`src/rtl/ahb_ap_sequencer_if.sv`:
```
// Interface bundling the request/response FIFO ports and the generic bus master port
// of the AHB access-point command sequencer.
// master: the sequencer side. slave: the FIFOs and the bus bridge.
interface ahb_ap_sequencer_if;
   logic        rempty;
   logic [40:0] rdata_fifo1;
   logic        rinc;
   logic        wfull;
   logic [31:0] wdata_fifo2;
   logic        winc;
   logic [31:0] addr;
   logic [31:0] wdata;
   logic [31:0] rdata;
   logic        ren;
   logic        wen;
   logic [3:0]  byte_en;
   logic        busy;
   logic        err;

   modport master (
      input  rempty, rdata_fifo1, wfull, rdata, busy,
      output rinc, wdata_fifo2, winc, addr, wdata, ren, wen, byte_en, err
   );

   modport slave (
      output rempty, rdata_fifo1, wfull, rdata, busy,
      input  rinc, wdata_fifo2, winc, addr, wdata, ren, wen, byte_en, err
   );
endinterface

```
`src/rtl/ahb_ap_sequencer.sv`:
```
// AHB access-point command sequencer. Pops 41-bit command words from the request FIFO,
// runs them one at a time on the generic bus master port and pushes read data into the
// response FIFO. Holds the AP address and CSW (byte enables, auto-increment) state.
// Optional macro AHB_AP_BUS_TIMEOUT_EN: abort bus transfers that stay busy for
// TIMEOUT_CYCLES cycles, set the sticky err flag and return 32'hBADA_CCE5 for reads.
module ahb_ap_sequencer #(
   parameter int unsigned TIMEOUT_CYCLES = 256,
   parameter logic [3:0]  RESET_BYTE_EN  = 4'hF
) (
   input logic                CLK,
   input logic                RST,
   ahb_ap_sequencer_if.master bus
);

   localparam logic [1:0] OpSetAddr = 2'b00;
   localparam logic [1:0] OpWrite   = 2'b01;
   localparam logic [1:0] OpRead    = 2'b10;
   localparam logic [1:0] OpSetCsw  = 2'b11;

   typedef enum logic [1:0] {StIdle, StExec, StBus, StResp} state_e;

   state_e      state_q, state_d;
   logic [1:0]  op_q;
   logic [31:0] payload_q;
   logic [31:0] addr_q;
   logic [31:0] wdata_q;
   logic [31:0] resp_q;
   logic [3:0]  byte_en_q;
   logic        autoinc_q;
   logic        xfer_done;
   logic        xfer_timeout;
   logic        timeout_hit;
   logic        unused_bits;

`ifdef AHB_AP_BUS_TIMEOUT_EN
   localparam int unsigned CntW = $clog2(TIMEOUT_CYCLES + 1);

   logic [CntW-1:0] cnt_q;
   logic            err_q;

   assign timeout_hit = (cnt_q == CntW'(TIMEOUT_CYCLES - 1));
   assign bus.err     = err_q;
   assign unused_bits = ^bus.rdata_fifo1[38:32];

   // Count consecutive busy request cycles; cleared whenever we are not on the bus.
   always_ff @(posedge CLK) begin
      if (RST || state_q != StBus) begin
         cnt_q <= '0;
      end else if (bus.busy) begin
         cnt_q <= cnt_q + CntW'(1);
      end
   end

   // Sticky timeout flag, only cleared by reset.
   always_ff @(posedge CLK) begin
      if (RST) begin
         err_q <= 1'b0;
      end else if (xfer_timeout) begin
         err_q <= 1'b1;
      end
   end
`else
   assign timeout_hit = 1'b0;
   assign bus.err     = 1'b0;
   assign unused_bits = ^{bus.rdata_fifo1[38:32], TIMEOUT_CYCLES};
`endif

   assign bus.addr        = addr_q;
   assign bus.wdata       = wdata_q;
   assign bus.byte_en     = byte_en_q;
   assign bus.wdata_fifo2 = resp_q;

   // State register.
   always_ff @(posedge CLK) begin
      if (RST) begin
         state_q <= StIdle;
      end else begin
         state_q <= state_d;
      end
   end

   // Next state and strobes; pops/pushes are suppressed while reset is asserted.
   always_comb begin
      state_d      = state_q;
      bus.rinc     = 1'b0;
      bus.winc     = 1'b0;
      bus.ren      = 1'b0;
      bus.wen      = 1'b0;
      xfer_done    = 1'b0;
      xfer_timeout = 1'b0;
      unique case (state_q)
         StIdle: begin
            if (!bus.rempty && !RST) begin
               bus.rinc = 1'b1;
               state_d  = StExec;
            end
         end
         StExec: begin
            if (op_q == OpWrite || op_q == OpRead) begin
               state_d = StBus;
            end else begin
               state_d = StIdle;
            end
         end
         StBus: begin
            bus.ren = (op_q == OpRead);
            bus.wen = (op_q == OpWrite);
            if (!bus.busy) begin
               xfer_done = 1'b1;
            end else if (timeout_hit) begin
               xfer_timeout = 1'b1;
            end
            if (xfer_done || xfer_timeout) begin
               state_d = (op_q == OpRead) ? StResp : StIdle;
            end
         end
         StResp: begin
            if (!bus.wfull && !RST) begin
               bus.winc = 1'b1;
               state_d  = StIdle;
            end
         end
         default: state_d = StIdle;
      endcase
   end

   // Command latch, AP address/CSW registers, write data and response capture.
   always_ff @(posedge CLK) begin
      if (RST) begin
         op_q      <= OpSetAddr;
         payload_q <= '0;
         addr_q    <= '0;
         wdata_q   <= '0;
         resp_q    <= '0;
         byte_en_q <= RESET_BYTE_EN;
         autoinc_q <= 1'b0;
      end else begin
         if (bus.rinc) begin
            op_q      <= bus.rdata_fifo1[40:39];
            payload_q <= bus.rdata_fifo1[31:0];
         end
         if (state_q == StExec) begin
            unique case (op_q)
               OpSetAddr: addr_q <= payload_q;
               OpWrite:   wdata_q <= payload_q;
               OpSetCsw: begin
                  byte_en_q <= payload_q[3:0];
                  autoinc_q <= payload_q[4];
               end
               default: ;
            endcase
         end
         if (xfer_done) begin
            // Wraps modulo 2^32 by construction.
            if (autoinc_q) begin
               addr_q <= addr_q + 32'd4;
            end
            if (op_q == OpRead) begin
               resp_q <= bus.rdata;
            end
         end
         if (xfer_timeout) begin
            resp_q <= 32'hBADA_CCE5;
         end
      end
   end

endmodule

```
`src/flat_wrapper.sv`:
```
// flat-port wrapper written by rule: the top's interface ports become plain ports
module ahb_ap_sequencer_flat 
#(
   parameter int unsigned TIMEOUT_CYCLES = 256,
   parameter logic [3:0]  RESET_BYTE_EN  = 4'hF
)
  (CLK, RST, bus_rempty, bus_rdata_fifo1, bus_wfull, bus_rdata, bus_busy, bus_rinc, bus_wdata_fifo2, bus_winc, bus_addr, bus_wdata, bus_ren, bus_wen, bus_byte_en, bus_err);
  ahb_ap_sequencer_if bus_i ();
  input logic CLK;
  input logic RST;
  input wire logic [$bits(bus_i.rempty)-1:0] bus_rempty;
  input wire logic [$bits(bus_i.rdata_fifo1)-1:0] bus_rdata_fifo1;
  input wire logic [$bits(bus_i.wfull)-1:0] bus_wfull;
  input wire logic [$bits(bus_i.rdata)-1:0] bus_rdata;
  input wire logic [$bits(bus_i.busy)-1:0] bus_busy;
  output wire logic [$bits(bus_i.rinc)-1:0] bus_rinc;
  output wire logic [$bits(bus_i.wdata_fifo2)-1:0] bus_wdata_fifo2;
  output wire logic [$bits(bus_i.winc)-1:0] bus_winc;
  output wire logic [$bits(bus_i.addr)-1:0] bus_addr;
  output wire logic [$bits(bus_i.wdata)-1:0] bus_wdata;
  output wire logic [$bits(bus_i.ren)-1:0] bus_ren;
  output wire logic [$bits(bus_i.wen)-1:0] bus_wen;
  output wire logic [$bits(bus_i.byte_en)-1:0] bus_byte_en;
  output wire logic [$bits(bus_i.err)-1:0] bus_err;
  assign bus_i.rempty = bus_rempty;
  assign bus_i.rdata_fifo1 = bus_rdata_fifo1;
  assign bus_i.wfull = bus_wfull;
  assign bus_i.rdata = bus_rdata;
  assign bus_i.busy = bus_busy;
  assign bus_rinc = bus_i.rinc;
  assign bus_wdata_fifo2 = bus_i.wdata_fifo2;
  assign bus_winc = bus_i.winc;
  assign bus_addr = bus_i.addr;
  assign bus_wdata = bus_i.wdata;
  assign bus_ren = bus_i.ren;
  assign bus_wen = bus_i.wen;
  assign bus_byte_en = bus_i.byte_en;
  assign bus_err = bus_i.err;
  ahb_ap_sequencer #(.TIMEOUT_CYCLES(TIMEOUT_CYCLES), .RESET_BYTE_EN(RESET_BYTE_EN)) u_core (.CLK(CLK), .RST(RST), .bus(bus_i));
endmodule
```
`config.mk`:
```
export PLATFORM = ihp-sg13g2
export DESIGN_NAME = ahb_ap_sequencer_flat
export DESIGN_NICKNAME = d
export VERILOG_FILES = /design/src/rtl/ahb_ap_sequencer_if.sv /design/src/rtl/ahb_ap_sequencer.sv /design/src/flat_wrapper.sv
export SDC_FILE = /design/constraint.sdc
export NUM_CORES = 1
export LEC_CHECK = 0
export BUFFER_PORTS_ARGS = -buffer_cell sg13g2_buf_4
export CORE_MARGIN = 20
export CORE_UTILIZATION = 49
export DETAILED_ROUTE_END_ITERATION = 8
export PLACE_DENSITY = 0.78
export SKIP_CTS_REPAIR_TIMING = 1
export SLEW_MARGIN = 40
export SYNTH_ARGS = -nofsm -noshare
export SYNTH_HDL_FRONTEND = slang
export SYNTH_SLANG_ARGS = --single-unit
```
`constraint.sdc`:
```
create_clock -name CLK -period 1.3 [get_ports CLK]
set_input_delay 0.065 -clock CLK [delete_from_list [all_inputs] [get_ports CLK]]
set_output_delay 0.065 -clock CLK [all_outputs]
set_load 0.02 [all_outputs]
```
`ihp-sg13g2_excerpts/config.mk`:
```
# Excerpt of ihp-sg13g2/config.mk
# A value set with ?= is a default, which the design's own settings replace.
export DONT_USE_CELLS += \
sg13g2_lgcp_1 \
sg13g2_sighold \
sg13g2_slgcp_1 \
sg13g2_dfrbp_2
export IO_PLACER_V ?= Metal2
export IO_PLACER_H ?= Metal3
export MIN_ROUTING_LAYER    ?= Metal2
export MAX_ROUTING_LAYER    ?= Metal5
```
`ihp-sg13g2_excerpts/tech.lef`:
```
# Excerpt of ihp-sg13g2/lef/sg13g2_tech.lef
LAYER Metal1
  TYPE ROUTING ;
  DIRECTION HORIZONTAL ;
  PITCH 0.42 ;
  WIDTH 0.16 ;
END Metal1
LAYER Metal2
  TYPE ROUTING ;
  DIRECTION VERTICAL ;
  PITCH 0.48 ;
  WIDTH 0.20 ;
END Metal2
LAYER Metal3
  TYPE ROUTING ;
  DIRECTION HORIZONTAL ;
  PITCH 0.42 ;
  WIDTH 0.20 ;
END Metal3
LAYER Metal4
  TYPE ROUTING ;
  DIRECTION VERTICAL ;
  PITCH 0.48 ;
  WIDTH 0.20 ;
END Metal4
LAYER Metal5
  TYPE ROUTING ;
  DIRECTION HORIZONTAL ;
  PITCH 0.42 ;
  WIDTH 0.20 ;
END Metal5
# Excerpt of ihp-sg13g2/lef/sg13g2_stdcell.lef
SITE CoreSite
  CLASS CORE ;
  SIZE 0.48 BY 3.78 ;
END CoreSite
```
`ihp-sg13g2_excerpts/setRC.tcl`:
```
# Excerpt of ihp-sg13g2/setRC.tcl
# kohm/um and pF/um, for estimates until the routed wires are extracted.
set_layer_rc -layer Metal2 -resistance 2.53519E-03 -capacitance 1.69121E-04
set_layer_rc -layer Metal3 -resistance 1.54329E-03 -capacitance 1.82832E-04
set_layer_rc -layer Metal4 -resistance 6.31424E-04 -capacitance 1.66454E-04
set_layer_rc -layer Metal5 -resistance 6.84051E-04 -capacitance 8.57431E-05
set_wire_rc -signal -resistance 2.07259E-03 -capacitance 1.73072E-04
set_wire_rc -clock -resistance 2.48603E-03 -capacitance 1.44812E-04
```
`ihp-sg13g2_excerpts/cells.lib`:
```
/* Excerpt of the cell library that the flow read, with its values unchanged. It holds, for a
   selection of cell families, the type with the most total area after synthesis of run 1. It also
   covers part of the worst setup path after layout of run 1. Some of that path's arcs have their
   delay table, in full. Further tables are examples, with their first few index points only.
   Everything else is left out. */
/* ihp-sg13g2/lib/sg13g2_stdcell_typ_1p20V_25C.lib */
library (sg13g2_stdcell_typ_1p20V_25C) {
  delay_model : table_lookup;
  capacitive_load_unit (1,pf);
  leakage_power_unit : "1pW";
  time_unit : "1ns";
  voltage_unit : "1V";
  nom_temperature : 25;
  nom_voltage : 1.2;
  operating_conditions (sg13g2_stdcell_typ_1p20V_25C) {
    process : 1;
    temperature : 25;
    voltage : 1.2;
  }
  power_lut_template (POWER_7x7ds1) {
    variable_1 : input_transition_time;
    variable_2 : total_output_net_capacitance;
  }
  lu_table_template (TIMING_DELAY_7x7ds1) {
    variable_1 : input_net_transition;
    variable_2 : total_output_net_capacitance;
  }
  power_lut_template (passive_POWER_7x1ds1) {
    variable_1 : input_transition_time;
  }
  cell (sg13g2_a21oi_1) {
    area : 9.072;
    cell_leakage_power : 114.477;
    pin (Y) {
      direction : "output";
      function : "!((A1*A2)+B1)";
    }
    pin (A1) {
      direction : "input";
      capacitance : 0.00301392;
    }
    pin (A2) {
      direction : "input";
      capacitance : 0.00304949;
    }
    pin (B1) {
      direction : "input";
      capacitance : 0.00287829;
    }
  }
  cell (sg13g2_dfrbpq_1) {
    area : 48.9888;
    cell_leakage_power : 510.516;
    pin (Q) {
      direction : "output";
      function : "IQ";
    }
    pin (CLK) {
      direction : "input";
      capacitance : 0.00276968;
      internal_power () {
        rise_power (passive_POWER_7x1ds1) {
          index_1 ("0.0186, 0.0966, 0.174");
          values ( \
            "0.0110468, 0.0106605, 0.0106869" \
          );
        }
      }
    }
    pin (D) {
      direction : "input";
      capacitance : 0.00141962;
    }
    pin (RESET_B) {
      direction : "input";
      capacitance : 0.00508666;
    }
    ff (IQ,IQN) {
      clear : "RESET_B'";
      clocked_on : "CLK";
      next_state : "D";
    }
  }
  cell (sg13g2_dfrbpq_2) {
    area : 50.8032;
    pin (Q) {
      direction : "output";
      function : "IQ";
      timing () {
        related_pin : "CLK";
        timing_sense : non_unate;
        timing_type : rising_edge;
        cell_rise (TIMING_DELAY_7x7ds1) {
          index_1 ("0.0186, 0.0966, 0.174, 0.3294, 0.6408, 1.263, 2.5074");
          index_2 ("0.001, 0.0468, 0.078, 0.1296, 0.216, 0.36, 0.6");
          values ( \
            "0.167479, 0.239245, 0.282804, 0.354412, 0.474129, 0.673521, 1.006", \
            "0.205028, 0.276785, 0.320311, 0.392013, 0.511729, 0.711206, 1.04357", \
            "0.230715, 0.302456, 0.345941, 0.417511, 0.537241, 0.736556, 1.0695", \
            "0.269105, 0.340814, 0.384362, 0.455974, 0.575667, 0.774967, 1.10725", \
            "0.3243, 0.396061, 0.439583, 0.511148, 0.630938, 0.830225, 1.16242", \
            "0.400433, 0.47233, 0.515871, 0.587529, 0.707205, 0.906748, 1.23883", \
            "0.502744, 0.575123, 0.618683, 0.690349, 0.810033, 1.00941, 1.34157" \
          );
        }
      }
    }
    pin (CLK) {
      direction : "input";
      capacitance : 0.00277906;
    }
    pin (D) {
      direction : "input";
      capacitance : 0.00142328;
    }
    pin (RESET_B) {
      direction : "input";
      capacitance : 0.00513072;
    }
    ff (IQ,IQN) {
      clear : "RESET_B'";
      clocked_on : "CLK";
      next_state : "D";
    }
  }
  cell (sg13g2_nand2_1) {
    area : 7.2576;
    cell_leakage_power : 81.2456;
    pin (Y) {
      direction : "output";
      function : "!(A*B)";
      internal_power () {
        related_pin : "B";
        rise_power (POWER_7x7ds1) {
          index_1 ("0.0186, 0.0966");
          index_2 ("0.001, 0.0234");
          values ( \
            "0.00191815, 0.00206323", \
            "0.00176814, 0.00192937" \
          );
        }
      }
    }
    pin (A) {
      direction : "input";
      capacitance : 0.00288593;
    }
    pin (B) {
      direction : "input";
      capacitance : 0.00297812;
    }
  }
  cell (sg13g2_nand3b_1) {
    area : 12.7008;
    pin (Y) {
      direction : "output";
      function : "!(!A_N*B*C)";
      timing () {
        related_pin : "B";
        timing_sense : negative_unate;
        timing_type : combinational;
        cell_fall (TIMING_DELAY_7x7ds1) {
          index_1 ("0.0186, 0.0966, 0.174, 0.3294, 0.6408, 1.263, 2.5074");
          index_2 ("0.001, 0.0234, 0.039, 0.0648, 0.108, 0.18, 0.3");
          values ( \
            "0.0562315, 0.19242, 0.285745, 0.439816, 0.697499, 1.12695, 1.84265", \
            "0.0810279, 0.225939, 0.319727, 0.47418, 0.73225, 1.16213, 1.87851", \
            "0.0980159, 0.25704, 0.352557, 0.507577, 0.765987, 1.19567, 1.91296", \
            "0.121287, 0.31072, 0.413477, 0.572987, 0.832639, 1.26295, 1.97972", \
            "0.153734, 0.397579, 0.516569, 0.692803, 0.964421, 1.39853, 2.11516", \
            "0.200712, 0.527741, 0.677613, 0.888549, 1.195, 1.65775, 2.38904", \
            "0.271947, 0.712413, 0.913553, 1.18291, 1.56147, 2.09513, 2.89043" \
          );
        }
      }
    }
    pin (A_N) {
      direction : "input";
      capacitance : 0.00222256;
    }
    pin (B) {
      direction : "input";
      capacitance : 0.00297309;
    }
    pin (C) {
      direction : "input";
      capacitance : 0.00298984;
    }
  }
  cell (sg13g2_nor2_1) {
    area : 7.2576;
    pin (Y) {
      direction : "output";
      function : "!(A+B)";
      timing () {
        related_pin : "B";
        timing_sense : negative_unate;
        timing_type : combinational;
        cell_rise (TIMING_DELAY_7x7ds1) {
          index_1 ("0.0186, 0.0966, 0.174, 0.3294, 0.6408, 1.263, 2.5074");
          index_2 ("0.001, 0.0234, 0.039, 0.0648, 0.108, 0.18, 0.3");
          values ( \
            "0.0354437, 0.167884, 0.257977, 0.406183, 0.654438, 1.06774, 1.75696", \
            "0.0583183, 0.203188, 0.293381, 0.442158, 0.690831, 1.10461, 1.79402", \
            "0.0706742, 0.236449, 0.327929, 0.476635, 0.725244, 1.14, 1.82824", \
            "0.0875366, 0.294866, 0.395804, 0.54924, 0.798443, 1.21217, 1.90141", \
            "0.110238, 0.382659, 0.507416, 0.682432, 0.944948, 1.36212, 2.05097", \
            "0.139966, 0.503209, 0.664244, 0.885028, 1.19355, 1.64636, 2.34522", \
            "0.178398, 0.659607, 0.878351, 1.16965, 1.5666, 2.11326, 2.89652" \
          );
        }
      }
    }
    pin (A) {
      direction : "input";
      capacitance : 0.00304068;
    }
    pin (B) {
      direction : "input";
      capacitance : 0.00291906;
    }
  }
}
```
* Yosys cells after proc, flatten, opt, wreduce, memory -nomap -nowiden
Cells that the tools add are included.
Storage, ports and cells: word-level logic and storage cells 60, register bits after elaboration 137, output and inout port bits 105
Operators by class: muxes and demuxes 24, eq/ne operators 9, add/sub/neg operators 1, reductions and logical operators 17
Operators with widths (number):
- $mux 32 | 7
- $add 32x3->32 const B | 1
- $mux 1 | 11
- $mux 2 | 5
- $eq 2x2->1 const B | 4
- $pmux 2 s4 | 1
- $reduce_and 2->1 | 4
- $ne 2x1->1 const B | 3
- $eq 2x1->1 const B | 2
- $logic_not 2->1 | 2
- $reduce_bool 2->1 | 2
- $logic_not 1->1 | 3
- $reduce_and 3->1 | 1
- $logic_and 1x1->1 | 2
- $logic_or 1x1->1 | 2
- $reduce_or 2->1 | 1

* Depth between registers and ports, before layout
Gate-level depths: netlist of run 1.
word-level depth 5, mapped depth 8

* Worst setup path after synthesis of run 1
OpenSTA, ideal clock, no wires.
kind register to register, start point reg u_core.addr_q[2], in the netlist u_core.bus.addr[2], end point reg u_core.addr_q[29], in the netlist u_core.bus.addr[29], data required time 1.175 ns, path slack -0.047 ns, buffers on the path 3, clock period less this slack 1.347 ns, library setup time 0.125 ns, arrival 1.222 ns, stages on the path, launching flop included 9, path through dfrbpq_1 -> buf_8 -> nand4_1 -> buf_4 -> nor4_2 -> and3_1 -> buf_8 -> mux2_1 -> a21oi_2
Between the ends: cells in the longest elaborated chain, start to end 3
Ends and longest elaborated chain:
- start: declaration | line ahb_ap_sequencer.sv:25 | logic [31:0] addr_q;
- start signal: assignment | line ahb_ap_sequencer.sv:144 | OpSetAddr: addr_q <= payload_q;
- start signal: assignment | line ahb_ap_sequencer.sv:156 | addr_q <= addr_q + 32'd4;
- $add 32x3->32 | line ahb_ap_sequencer.sv:156
- $mux 32 | line ahb_ap_sequencer.sv:155 | if (autoinc_q) begin
- $mux 32 | line ahb_ap_sequencer.sv:153 | if (xfer_done) begin
Every way passes these cells. A chain may end at the register's enable or synchronous reset.

* Worst setup path after layout of run 1
start point reg u_core.state_q[1], end point reg u_core.resp_q[23], in the netlist u_core.bus.wdata_fifo2[23]
Between the ends: cells in the longest elaborated chain, start to end 4, elaborated cells on any way between the ends 7
Ends and longest elaborated chain:
- start: declaration | line ahb_ap_sequencer.sv:22 | state_e state_q, state_d;
- start signal: assignment | line ahb_ap_sequencer.sv:76 | state_q <= StIdle;
- start signal: assignment | line ahb_ap_sequencer.sv:78 | state_q <= state_d;
- $eq 2x2->1 * | line ahb_ap_sequencer.sv:91 | unique case (state_q)
- $mux 1 | line ahb_ap_sequencer.sv:91
- $reduce_bool 2->1 (no source line)
- $reduce_and 2->1 (no source line)
- end signal: assignment | line ahb_ap_sequencer.sv:159 | resp_q <= bus.rdata;
- end: declaration | line ahb_ap_sequencer.sv:27 | logic [31:0] resp_q;
Every way passes the cells marked *; elsewhere a longest branch is shown, timed or not.

* Cells and area after synthesis of run 1, for the excerpt's cell types
Cells by type:
- dfrbpq_1 | number 137, area 6711.5 µm²
- nand2_1 | number 193, area 1400.7 µm²
- a21oi_1 | number 94, area 852.8 µm²
- nor2_1 | number 23, area 166.9 µm²
- nand3b_1 | number 1, area 12.7 µm²
- types not in the excerpt (31) | number 300, area 3123.9 µm²
- total | number 748, area 12268.5 µm²

* Worst setup path after layout of run 1, arc by arc
Loads are pin plus wire capacitance. Wire resistance can move a delay away from a plain table lookup.
Launch: kind register to register, launch clock arrival 0.3678 ns
Arc by arc:
- dfrbpq_2 | arc CLK->Q, edges rise->rise, wire delay to the input 0.0000 ns, slew at the input 0.0243 ns, load 0.0253 pF, arc delay 0.2082 ns, arrival at the output 0.5760 ns
- nor2b_2 | arc B_N->Y, edges rise->rise, wire delay to the input 0.0002 ns, slew at the input 0.0629 ns, load 0.0170 pF, arc delay 0.1474 ns, arrival at the output 0.7236 ns
- nand3b_1 | arc B->Y, edges rise->fall, wire delay to the input 0.0001 ns, slew at the input 0.0884 ns, load 0.0086 pF, arc delay 0.1274 ns, arrival at the output 0.8511 ns
- nor2_1 | arc B->Y, edges fall->rise, wire delay to the input 0.0001 ns, slew at the input 0.0991 ns, load 0.0091 pF, arc delay 0.1113 ns, arrival at the output 0.9625 ns
- buf_8 | arc A->X, edges rise->rise, wire delay to the input 0.0000 ns, slew at the input 0.1010 ns, load 0.0328 pF, arc delay 0.1075 ns, arrival at the output 1.0700 ns
- buf_1 | arc A->X, edges rise->rise, wire delay to the input 0.0007 ns, slew at the input 0.0324 ns, load 0.0437 pF, arc delay 0.1772 ns, arrival at the output 1.2480 ns
- nand2_1 | arc B->Y, edges rise->fall, wire delay to the input 0.0015 ns, slew at the input 0.1830 ns, load 0.0045 pF, arc delay 0.0945 ns, arrival at the output 1.3440 ns
- a21oi_1 | arc A1->Y, edges fall->rise, wire delay to the input 0.0000 ns, slew at the input 0.0557 ns, load 0.0112 pF, arc delay 0.1209 ns, arrival at the output 1.4649 ns
At the end point: arrival 1.4650 ns, data required time 1.5235 ns, path slack 0.0585 ns

==> results of run 1 <==
critical path: cells and delay by family (launching register included):
family	cells	cell delay [ns]
buf+inv	2	0.29
compound gates	1	0.12
flops	1	0.21
simple gates	4	0.48
report_power, final:
part	internal, mW	switching, mW
sequential	5.95	0.109
combinational	0.496	0.476
clock	3.68	1.58
total	10.1	2.16
layout by cell type (no fill, tap or decap), types with 8 or more instances in the layout:
cell	n
sg13g2_and2_1	11
sg13g2_tiehi	137
sg13g2_mux2_1	17
sg13g2_a21oi_1	94
sg13g2_buf_1	91
sg13g2_dlygate4sd3_1	68
sg13g2_and4_1	10
sg13g2_buf_8	40
sg13g2_nand2_1	193
sg13g2_buf_16	16
sg13g2_nand4_1	8
sg13g2_nor3_1	9
sg13g2_nand2b_1	39
sg13g2_a221oi_1	12
sg13g2_a22oi_1	13
sg13g2_nor2_1	22
sg13g2_buf_2	18
sg13g2_dfrbpq_1	133
sg13g2_inv_1	20
sg13g2_nand3_1	15
sg13g2_o21ai_1	45
sg13g2_buf_4	181
metal layers:
layer / global-route usage, % / wire length [um] / vias up
Metal4: 0 / 1020 / 3
Metal3: 15.1 / 13100 / 177
Metal5: 0 / 12 / -
Metal2: 25.0 / 16900 / 3046
Metal1: - / - / 3487
state kept, by name (all words and copies together), names as in the netlist:
register,flops
u_core.op_q,2
u_core.bus.byte_en,4
u_core.bus.addr,32
u_core.autoinc_q,1
u_core.bus.wdata_fifo2,32
u_core.bus.wdata,32
u_core.payload_q,32
u_core.state_q,2
worst max path at each step:
stage	startpoint	endpoint
floorplan	u_core.bus.addr[3]	u_core.bus.addr[29]
global placement	u_core.bus.addr[5]	u_core.bus.addr[24]
detailed placement	u_core.state_q[1]	u_core.bus.addr[28]
CTS	u_core.state_q[0]	bus_rinc
global route	u_core.state_q[1]	u_core.bus.wdata_fifo2[23]
finish	u_core.state_q[1]	u_core.bus.wdata_fifo2[23]
synth_stat cells, types with 8 or more instances:
master,n
sg13g2_nand2_1,193
sg13g2_dfrbpq_1,137
sg13g2_a21oi_1,94
sg13g2_o21ai_1,45
sg13g2_buf_1,40
sg13g2_nand2b_1,39
sg13g2_nor2_1,23
sg13g2_buf_2,20
sg13g2_mux2_1,17
sg13g2_nand3_1,15
sg13g2_a22oi_1,13
sg13g2_a221oi_1,12
sg13g2_and2_1,12
sg13g2_inv_1,11
sg13g2_and4_1,10
sg13g2_nor3_1,10
sg13g2_nand4_1,8
area by class of cell:
| cell class | instances | share of cell area (%) |
|---|---|---|
| clock inverters | 9 | 0.259 |
| flip-flops and latches | 137 | 35.5 |
| inverters | 11 | 0.316 |
| multi-input cells | 532 | 25.8 |
| clock buffers | 51 | 8.01 |
| repair buffers | 363 | 24.9 |
| tie cells | 138 | 5.29 |
kinds of logic (layout without fill, tap and decap cells):
| family | Yosys count | in the layout | synth area share, % |
|---|---|---|---|
| AO/OA/AOI/OAI | 173 | 173 | 13.8 |
| XOR/XNOR | 3 | 3 | 0.355 |
| buffers and inverters | 77 | 434 | 5.44 |
| flip-flops | 137 | 137 | 54.7 |
| multiplexers | 17 | 17 | 2.51 |
| other | 2 | 138 | 0.118 |
| AND/OR/NAND/NOR | 339 | 339 | 23.0 |
through the flow:
step	util [%]	setup slack (ns)	setup TNS [ns]	hold slack, ns	total power [mW]
3_3_place_gp	66.0	0.0443	0	0.225	6.88
2_1_floorplan	-	0.0246	0	0.152	6.50
3_5_place_dp	66.0	0.0300	0	0.229	6.89
6_report	77.4	0.0585	0	0.0224	12.3
4_1_cts	72.4	-0.240	-0.240	-0.175	12.1
5_1_grt	77.4	-0.0231	-0.0387	0.0116	12.6
==> run summary, run 1 <==
Antenna violation net count after detailed routing = 0
Die X-Extent = 198 um
Type of element launching the critical path = register
Total number of vias = 6713
Worst hold path cell count = 5
CORE AREA = 24500 um2
Post-route fraction of the period consumed by the critical path = 95.5%
TritonCTS Buffers = 49
Vias per Instance = 5.41
Synthesized flop and latch total = 137
Effective utilization at floorplan = 50.1%
Run status = finished, violations left
Final Skew = 0.00822 ns
Worst Hold Path EP = u_core.bus.wdata_fifo2[31]
Fin crit period = 1.24 ns
Number of setup violations in the final report = 0
Number of optimization iterations in the first detailed-route pass = 4
Warning count from the yosys run = 1
Number of H-tree levels = 5
Max Clock Freq = 805 MHz
Mapped Cells = 748
Max-capacitance violation count = 0
Path depth of the worst reg2reg path = 7
Total standard cell area after synthesis = 12300 um2
Slowest stage cell, crit path = sg13g2_dfrbpq_2
Clock insertion delay at the later pin of the skew report = 0.37 ns
# Taps = 0
DRC errors left = 0
Maximum root-to-sink buffer count = 3
Number of inserted filler cells in the final layout = 994
Instance count after placement with tap cells included = 1106
Root buffer cell = sg13g2_buf_8
Source of the worst register-to-register timing path = u_core.state_q[1]
Delay of the slowest cell on the worst path = 0.21 ns
Antenna Diode Count = 0
Layout Area Growth over Synthesis = 54.4%
Post-synthesis area per instance = 16.4 um2
Critical path start-end classification = register to register
# rows = 41
Type of the most critical hold path = input port to register
Reg clk slew, reported paths = 0.03 ns
Max-slew violations = 0
Power density over cell area = 649 nW/um2
Number of global-route vias before repair = 6286
Critical path capture point type = register
Placed wire-length estimate = 22300 um
Start point of the worst min-delay path = bus_busy
Share of final-layout standard cells stronger than drive strength 1 = 22.1%
Number of non-filler instances in the completed layout = 1241
Data required time at the worst endpoint = 1.52 ns
Cells taking the most area after synthesis = sg13g2_dfrbpq_1 55%, sg13g2_nand2_1 11%, sg13g2_a21oi_1 7.0%
Boundary Pins = 183
Buffers on Ports = 174
Sequential share of the synthesized area = 54.7%
Routability-driven placement congestion ratio = 0.561
Total Wirelength = 31000 um
Post-route design area = 18900 um2
Area after DPL = 16200 um2
Sequential standard cell area = 6720 um2
Grt ovf = 0
Max-fanout violation count = 1
Nets = 1310
Reg2reg end = u_core.bus.wdata_fifo2[23]
Combined area of the multi-input logic cells = 4890 um2
Failing checks = max-fanout violations
Number of antenna violations at the first check in global routing = 0
Die span in y = 198 um
Count of distinct cell types in the synthesized netlist = 36
Number of hold violations in the final report = 0
Total GRT Usage = 9.74%
Largest net degree at the start of global routing = 17
Static leakage = 517 nW
Average routed wire per standard cell = 25.0 um
First-pass GRT wire length = 43300 um
Setup slack, reg-to-reg = 0.06 ns
Slew headroom = 92.6%
Critical path fanouts, max = 8
Drt first-iter violations = 358
Share of the synthesized area in the top cell type = 54.7%
Actual slew at the worst max-slew pin = 0.186 ns
CTS tree = built
Critical-path cell list = nor2b_2, nand3b_1, nor2_1, buf_8, buf_1, nand2_1, a21oi_1
Die Outline Area = 39300 um2
Main synth FF type = sg13g2_dfrbpq_1
Critical path data arrival time = 1.47 ns
Clk sink count = 137
Cell type with the largest total area after synthesis = sg13g2_dfrbpq_1
Worst vdd rail ir drop = 13.7 mV
No activity file was read; power rests on OpenSTA's default activity.
==> run 2: changes to the inputs <==
- CORE_ASPECT_RATIO: default -> 2
- SLEW_MARGIN: 40 -> 20
==> run summary, run 2 (synthesized netlist as in run 1, its figures left out) <==
Commonest cells after routing, fill and taps aside = 193 x sg13g2_nand2_1, 182 x sg13g2_buf_4, 137 x sg13g2_tiehi
Buffers on Ports = 174 (unchanged)
Routability-driven placement congestion ratio = 0.593 (+5.7%)
Critical path start-end classification = register to register
CTS tree = built
Clock insertion delay at the later pin of the skew report = 0.37 ns (about the same)
Max-capacitance violation count = 0 (unchanged)
Largest net degree at the start of global routing = 17 (unchanged)
Antenna Diode Count = 0 (unchanged)
Actual slew at the worst max-slew pin = 0.209 ns (+0.0236 ns)
Part of the total power dissipated in the clock network = 42.8% (about the same)
Total Power Consumption = 12.4 mW (+0.69%)
Part of the power in combinational logic = 8.0% (about the same)
Type of element launching the critical path = register
Run status = finished, violations left
Number of hold violations in the final report = 0 (unchanged)
Static leakage = 507 nW (-1.9%)
Slew headroom = 91.7% (-0.94 points)
Failing checks = max-fanout violations
Boundary Pins = 183 (unchanged)
Clk sink count = 137 (unchanged)
Total number of vias = 7055 (+5.1%)
Drt first-iter violations = 508 (+42%)
Max Clock Freq = 795 MHz (-1.3%)
Root buffer cell = sg13g2_buf_8
Worst vdd rail ir drop = 14.8 mV (+8.4%)
Number of non-filler instances in the completed layout = 1250 (+0.73%)
RSZ-0062 raised after global routing = yes
Die span in y = 264 um (+33%)
Combined area of the multi-input logic cells = 4920 um2 (+0.71%)
Critical path data arrival time = 1.49 ns (+0.02 ns)
Number of antenna violations at the first check in global routing = 0 (unchanged)
Max-fanout violation count = 1 (unchanged)
Average routed wire per standard cell = 28.2 um (+13%)
Share of final-layout standard cells stronger than drive strength 1 = 22.3% (+0.24 points)
Fin crit period = 1.26 ns (+0.0159 ns)
Die Outline Area = 40100 um2 (+2.0%)
Critical path fanouts, max = 8 (unchanged)
Sequential standard cell area = 6720 um2 (about the same)
Number of H-tree levels = 5 (unchanged)
Number of global-route vias before repair = 6305 (+0.30%)
Power density over cell area = 649 nW/um2 (about the same)
Post-route fraction of the period consumed by the critical path = 96.7% (+1.2 points)
Number of optimization iterations in the first detailed-route pass = 5 (+1)
Layout Area Growth over Synthesis = 55.4%
DRC errors left = 0 (unchanged)
Die X-Extent = 152 um (-23%)
Nets = 1321 (+0.84%)
CORE AREA = 24400 um2 (-0.24%)
Switching fraction of total power = 18.3% (+0.69 points)
# rows = 58 (+41%)
Switching power of the nets = 2.27 mW (+4.6%)
Sequential share of power = 49.2% (about the same)
Grt ovf = 0 (unchanged)
Effective utilization at floorplan = 50.3% (+0.12 points)
# Taps = 0 (unchanged)
Final Skew = 0.0109 ns (+0.00271 ns)
Type of the most critical hold path = input port to register
Number of inserted filler cells in the final layout = 968 (-2.6%)
Most common library cell in the layout ignoring fill and taps = sg13g2_nand2_1
Data required time at the worst endpoint = 1.53 ns (about the same)
Number of setup violations in the final report = 0 (unchanged)
First-pass GRT wire length = 46000 um (+6.2%)
Maximum root-to-sink buffer count = 3 (unchanged)
Critical path capture point type = register
Instance count after placement with tap cells included = 1112 (+0.54%)
TritonCTS Buffers = 49 (unchanged)
Placed wire-length estimate = 24300 um (+9.0%)
Total Wirelength = 35200 um (+14%)
Max-slew violations = 0 (unchanged)
Internal power consumption = 10.1 mW (-0.15%)
Vias per Instance = 5.64 (+4.3%)
Share of the core filled with cells in the final layout = 78.1% (+0.68 points)
Total GRT Usage = 10.4% (+0.61 points)
Reg clk slew, reported paths = 0.03 ns (about the same)
Antenna violation net count after detailed routing = 0 (unchanged)
[run 2: layout make-up]
class	count	area share, %
Multi-Input combinational cell	532	25.8
Timing Repair Buffer	374	25.2
Inverter	11	0.314
Tie cell	138	5.25
Clock inverter	9	0.257
Sequential cell	137	35.2
Clock buffer	49	7.89
[run 2: metrics by stage]
stage | TNS, ns | setup WS [ns] | area (um2) | hold slack [ns]
after floorplan | 0 | 0.0246 | 13300 | 0.152
final | 0 | 0.0425 | 19100 | 0.0205
after global placement | 0 | 0.0212 | 16200 | 0.224
after CTS | -0.249 | -0.211 | 17800 | -0.164
after global routing | -0.126 | -0.0662 | 19100 | 0.00286
after detailed placement | 0 | 0.00293 | 16200 | 0.229
[run 2: worst paths after layout]
| check | from | end | slack, ns | depth (start not counted) |
|---|---|---|---|---|
| worst max-delay path | u_core.state_q[1] | u_core.bus.wdata_fifo2[6] | 0.04 | 8 |
| worst max register to register | u_core.state_q[1] | u_core.bus.wdata_fifo2[6] | 0.04 | 8 |
| worst min register to register | u_core.bus.wdata[6] | u_core.bus.wdata[6] | 0.30 | 2 |
| worst min-delay path | RST | u_core.bus.wdata[22] | 0.02 | 3 |
[run 2: power by group through the flow]
stage / registers (mW) / clock network (mW) / logic, mW
finish: 6.09 / 5.30 / 0.993
global route: 6.10 / 5.53 / 1.07
CTS: 6.08 / 5.26 / 0.801
detailed placement: 6.13 / 0 / 0.795
global placement: 6.12 / 0 / 0.783
floorplan: 6.09 / 0 / 0.407
[run 2: metal layers]
layer / vias to the layer above / share of wire (%) / wire [um] / track usage [%]
Metal5: - / 0 / 0 / 0
Metal4: 0 / 5.9 / 2080 / 0.507
Metal3: 269 / 38 / 13500 / 14.1
Metal2: 3281 / 56 / 19700 / 28.8
Metal1: 3505 / - / - / -
[run 2: worst max-delay path, cell delays in order (launching register included)]
cell and delay (ns):
sg13g2_dfrbpq_1 0.18, sg13g2_nor2b_2 0.14, sg13g2_nand3b_1 0.13, sg13g2_inv_1 0.12, sg13g2_nand2_2 0.09, sg13g2_buf_4 0.12, sg13g2_buf_1 0.15, sg13g2_nand2_1 0.10
sg13g2_a21oi_1 0.09
==> run 3: changes to the inputs <==
--- a/config.mk
+++ b/config.mk
@@ -10,5 +10,5 @@
 export CORE_MARGIN = 20
-export CORE_UTILIZATION = 49
+export CORE_UTILIZATION = 45
 export DETAILED_ROUTE_END_ITERATION = 8
-export PLACE_DENSITY = 0.78
+export PLACE_DENSITY = 0.73
 export SKIP_CTS_REPAIR_TIMING = 1
==> constraint.sdc (replaced) <==
create_clock -name CLK -period 1.3 [get_ports CLK]
set_input_delay 0.13 -clock CLK [delete_from_list [all_inputs] [get_ports CLK]]
set_output_delay 0.13 -clock CLK [all_outputs]
set_load 0.02 [all_outputs]
==> run summary, run 3 (synthesized netlist as in run 1, its figures left out) <==
Run status = finished, violations left
Failing checks = max-fanout violations
Critical path fanouts, max = 7 (-1)
Antenna Diode Count = 0 (unchanged)
Metal4 WL post-DR = 1230 um (-41%)
Part of the power in combinational logic = 8.0% (about the same)
Die X-Extent = 157 um (+3.2%)
Critical path start-end classification = register to register
CORE AREA = 26800 um2 (+9.7%)
Grt ovf = 0 (unchanged)
Combined area of the multi-input logic cells = 4890 um2 (-0.59%)
Most common library cell in the layout ignoring fill and taps = sg13g2_nand2_1
Critical path capture point type = register
WL Metal2 = 16500 um (-16%)
Root buffer cell = sg13g2_buf_8
Worst vdd rail ir drop = 15.9 mV (+7.4%)
CTS tree = built
Maximum root-to-sink buffer count = 3 (unchanged)
Number of non-filler instances in the completed layout = 1247 (-0.24%)
Post-route fraction of the period consumed by the critical path = 96.0% (-0.76 points)
Final Skew = 0.0132 ns (+0.00226 ns)
Clock insertion delay at the later pin of the skew report = 0.37 ns (about the same)
Setup slack, reg-to-reg = 0.05 ns (about the same)
Number of inserted filler cells in the final layout = 1222 (+26%)
Number of setup violations in the final report = 0 (unchanged)
Data required time at the worst endpoint = 1.55 ns (+0.02 ns)
Source of the worst register-to-register timing path = u_core.bus.addr[5]
Static leakage = 645 nW (+27%)
Start point of the worst min-delay path = RST
# Taps = 0 (unchanged)
Total Wirelength = 30500 um (-13%)
Nets = 1317 (-0.30%)
Critical path data arrival time = 1.49 ns (about the same)
Worst hold path cell count = 3 (unchanged)
Die span in y = 274 um (+3.7%)
Number of global-route vias before repair = 6309 (+0.063%)
Slowest stage cell, crit path = sg13g2_and3_2
Delay of the slowest cell on the worst path = 0.22 ns (+0.04 ns)
Part of the total power dissipated in the clock network = 42.6% (-0.2 points)
Switching power of the nets = 2.14 mW (-5.5%)
Fin crit period = 1.25 ns (-0.00988 ns)
Number of optimization iterations in the first detailed-route pass = 5 (unchanged)
Sequential share of power = 49.4% (+0.2 points)
TritonCTS Buffers = 49 (unchanged)
Average routed wire per standard cell = 24.4 um (-13%)
DRC errors left = 0 (unchanged)
Max-slew violations = 0 (unchanged)
Effective utilization at floorplan = 45.8% (-4.4 points)
Boundary Pins = 183 (unchanged)
Post-route worst setup slack = 0.0524 ns (+0.00988 ns)
Antenna violation net count after detailed routing = 0 (unchanged)
Path depth of the worst reg2reg path = 7 (-1)
Type of element launching the critical path = register
Slew headroom = 91.6% (about the same)
Routability-driven placement congestion ratio = 0.524 (-12%)
Instance count after placement with tap cells included = 1113 (+0.090%)
Type of the most critical hold path = input port to register
Max-capacitance violation count = 0 (unchanged)
Critical-path cell list = nand4_1, buf_2, nor4_2, and3_2, buf_8, mux2_1, a21oi_2
Max-fanout violation count = 1 (unchanged)
Clk sink count = 137 (unchanged)
Internal power consumption = 10.1 mW (+0.13%)
RSZ-0062 raised after global routing = yes
Worst-case hold slack = 0.0936 ns (+0.0731 ns)
Sequential standard cell area = 6720 um2 (about the same)
Reg2reg end = u_core.bus.addr[29]
Total number of vias = 6556 (-7.1%)
Number of antenna violations at the first check in global routing = 0 (unchanged)
Vias per Instance = 5.26 (-6.8%)
Power density over cell area = 644 nW/um2 (-0.75%)
Wire length on Metal3 = 12700 um (-5.5%)
Area after DPL = 16200 um2 (about the same)
Max Clock Freq = 802 MHz (+0.79%)
Share of final-layout standard cells stronger than drive strength 1 = 22.6% (+0.29 points)
Actual slew at the worst max-slew pin = 0.211 ns (+0.00125 ns)
Total GRT Usage = 9.31% (-1.0 points)
Commonest cells after routing, fill and taps aside = 193 x sg13g2_nand2_1, 178 x sg13g2_buf_4, 137 x sg13g2_tiehi
Setup slack at placement = 0.0433 ns (+0.0403 ns)
# rows = 61 (+5.2%)
Worst Hold Path EP = u_core.bus.addr[19]
Worst Setup SP = u_core.bus.addr[5]
Switching fraction of total power = 17.5% (-0.84 points)
Die Outline Area = 42900 um2 (+7.0%)
Drt first-iter violations = 326 (-36%)
Buffers on Ports = 174 (unchanged)
Share of the core filled with cells in the final layout = 71.1% (-7.0 points)
Number of hold violations in the final report = 0 (unchanged)
Layout Area Growth over Synthesis = 55.2%
Number of H-tree levels = 5 (unchanged)
Largest net degree at the start of global routing = 17 (unchanged)
Post-route design area = 19000 um2 (-0.14%)
Reg clk slew, reported paths = 0.02 ns (about the same)
First-pass GRT wire length = 44100 um (-4.1%)
TNS Setup = 0 ns (unchanged)
Placed wire-length estimate = 23200 um (-4.5%)
Total Power Consumption = 12.3 mW (-0.90%)
==> run 3: changes by cell type in the layout (fill, tap and decap cells not counted), sizes merged <==
cell         change
buf              -2
dlygate4sd3      -1
==> run 3: power groups by stage <==
stage / logic, mW / registers [mW] / clock network [mW]
after floorplan: 0.407 / 6.09 / 0
after global routing: 1.07 / 6.08 / 5.50
final: 0.977 / 6.06 / 5.23
after detailed placement: 0.801 / 6.10 / 0
after global placement: 0.787 / 6.10 / 0
after CTS: 0.806 / 6.06 / 5.29
==> run 3: worst max path at each step <==
stage | depth (start not counted) | slack (ns) | end
floorplan | 7 | 0.02 | u_core.bus.addr[29]
global placement | 7 | 0.05 | u_core.bus.addr[29]
finish | 7 | 0.05 | u_core.bus.addr[29]
CTS | 6 | -0.20 | bus_rinc
global route | 6 | -0.02 | bus_rinc
detailed placement | 7 | 0.04 | u_core.bus.addr[29]
==> run 3: layout make-up <==
class,count,area share (%)
clock inverter,9,0.257
timing repair buffer,370,25.2
multi-input combinational,532,25.7
sequential,137,35.3
clock buffer,50,7.94
tie,138,5.26
inverter,11,0.324
==> run 3: layer usage <==
layer	part of all wire, %	global-route usage [%]
Metal4	4.0	0.481
Metal3	42	13.8
Metal5	0	0
Metal2	54	24.2
==> run 3: worst max-delay path: cells and delay by family (launching register included) <==
| kind | cells | cell delay, ns |
|---|---|---|
| AO/OA/AOI/OAI | 1 | 0.06 |
| buffers and inverters | 2 | 0.23 |
| multiplexers | 1 | 0.16 |
| AND/OR/NAND/NOR | 3 | 0.49 |
| flip-flops | 1 | 0.19 |
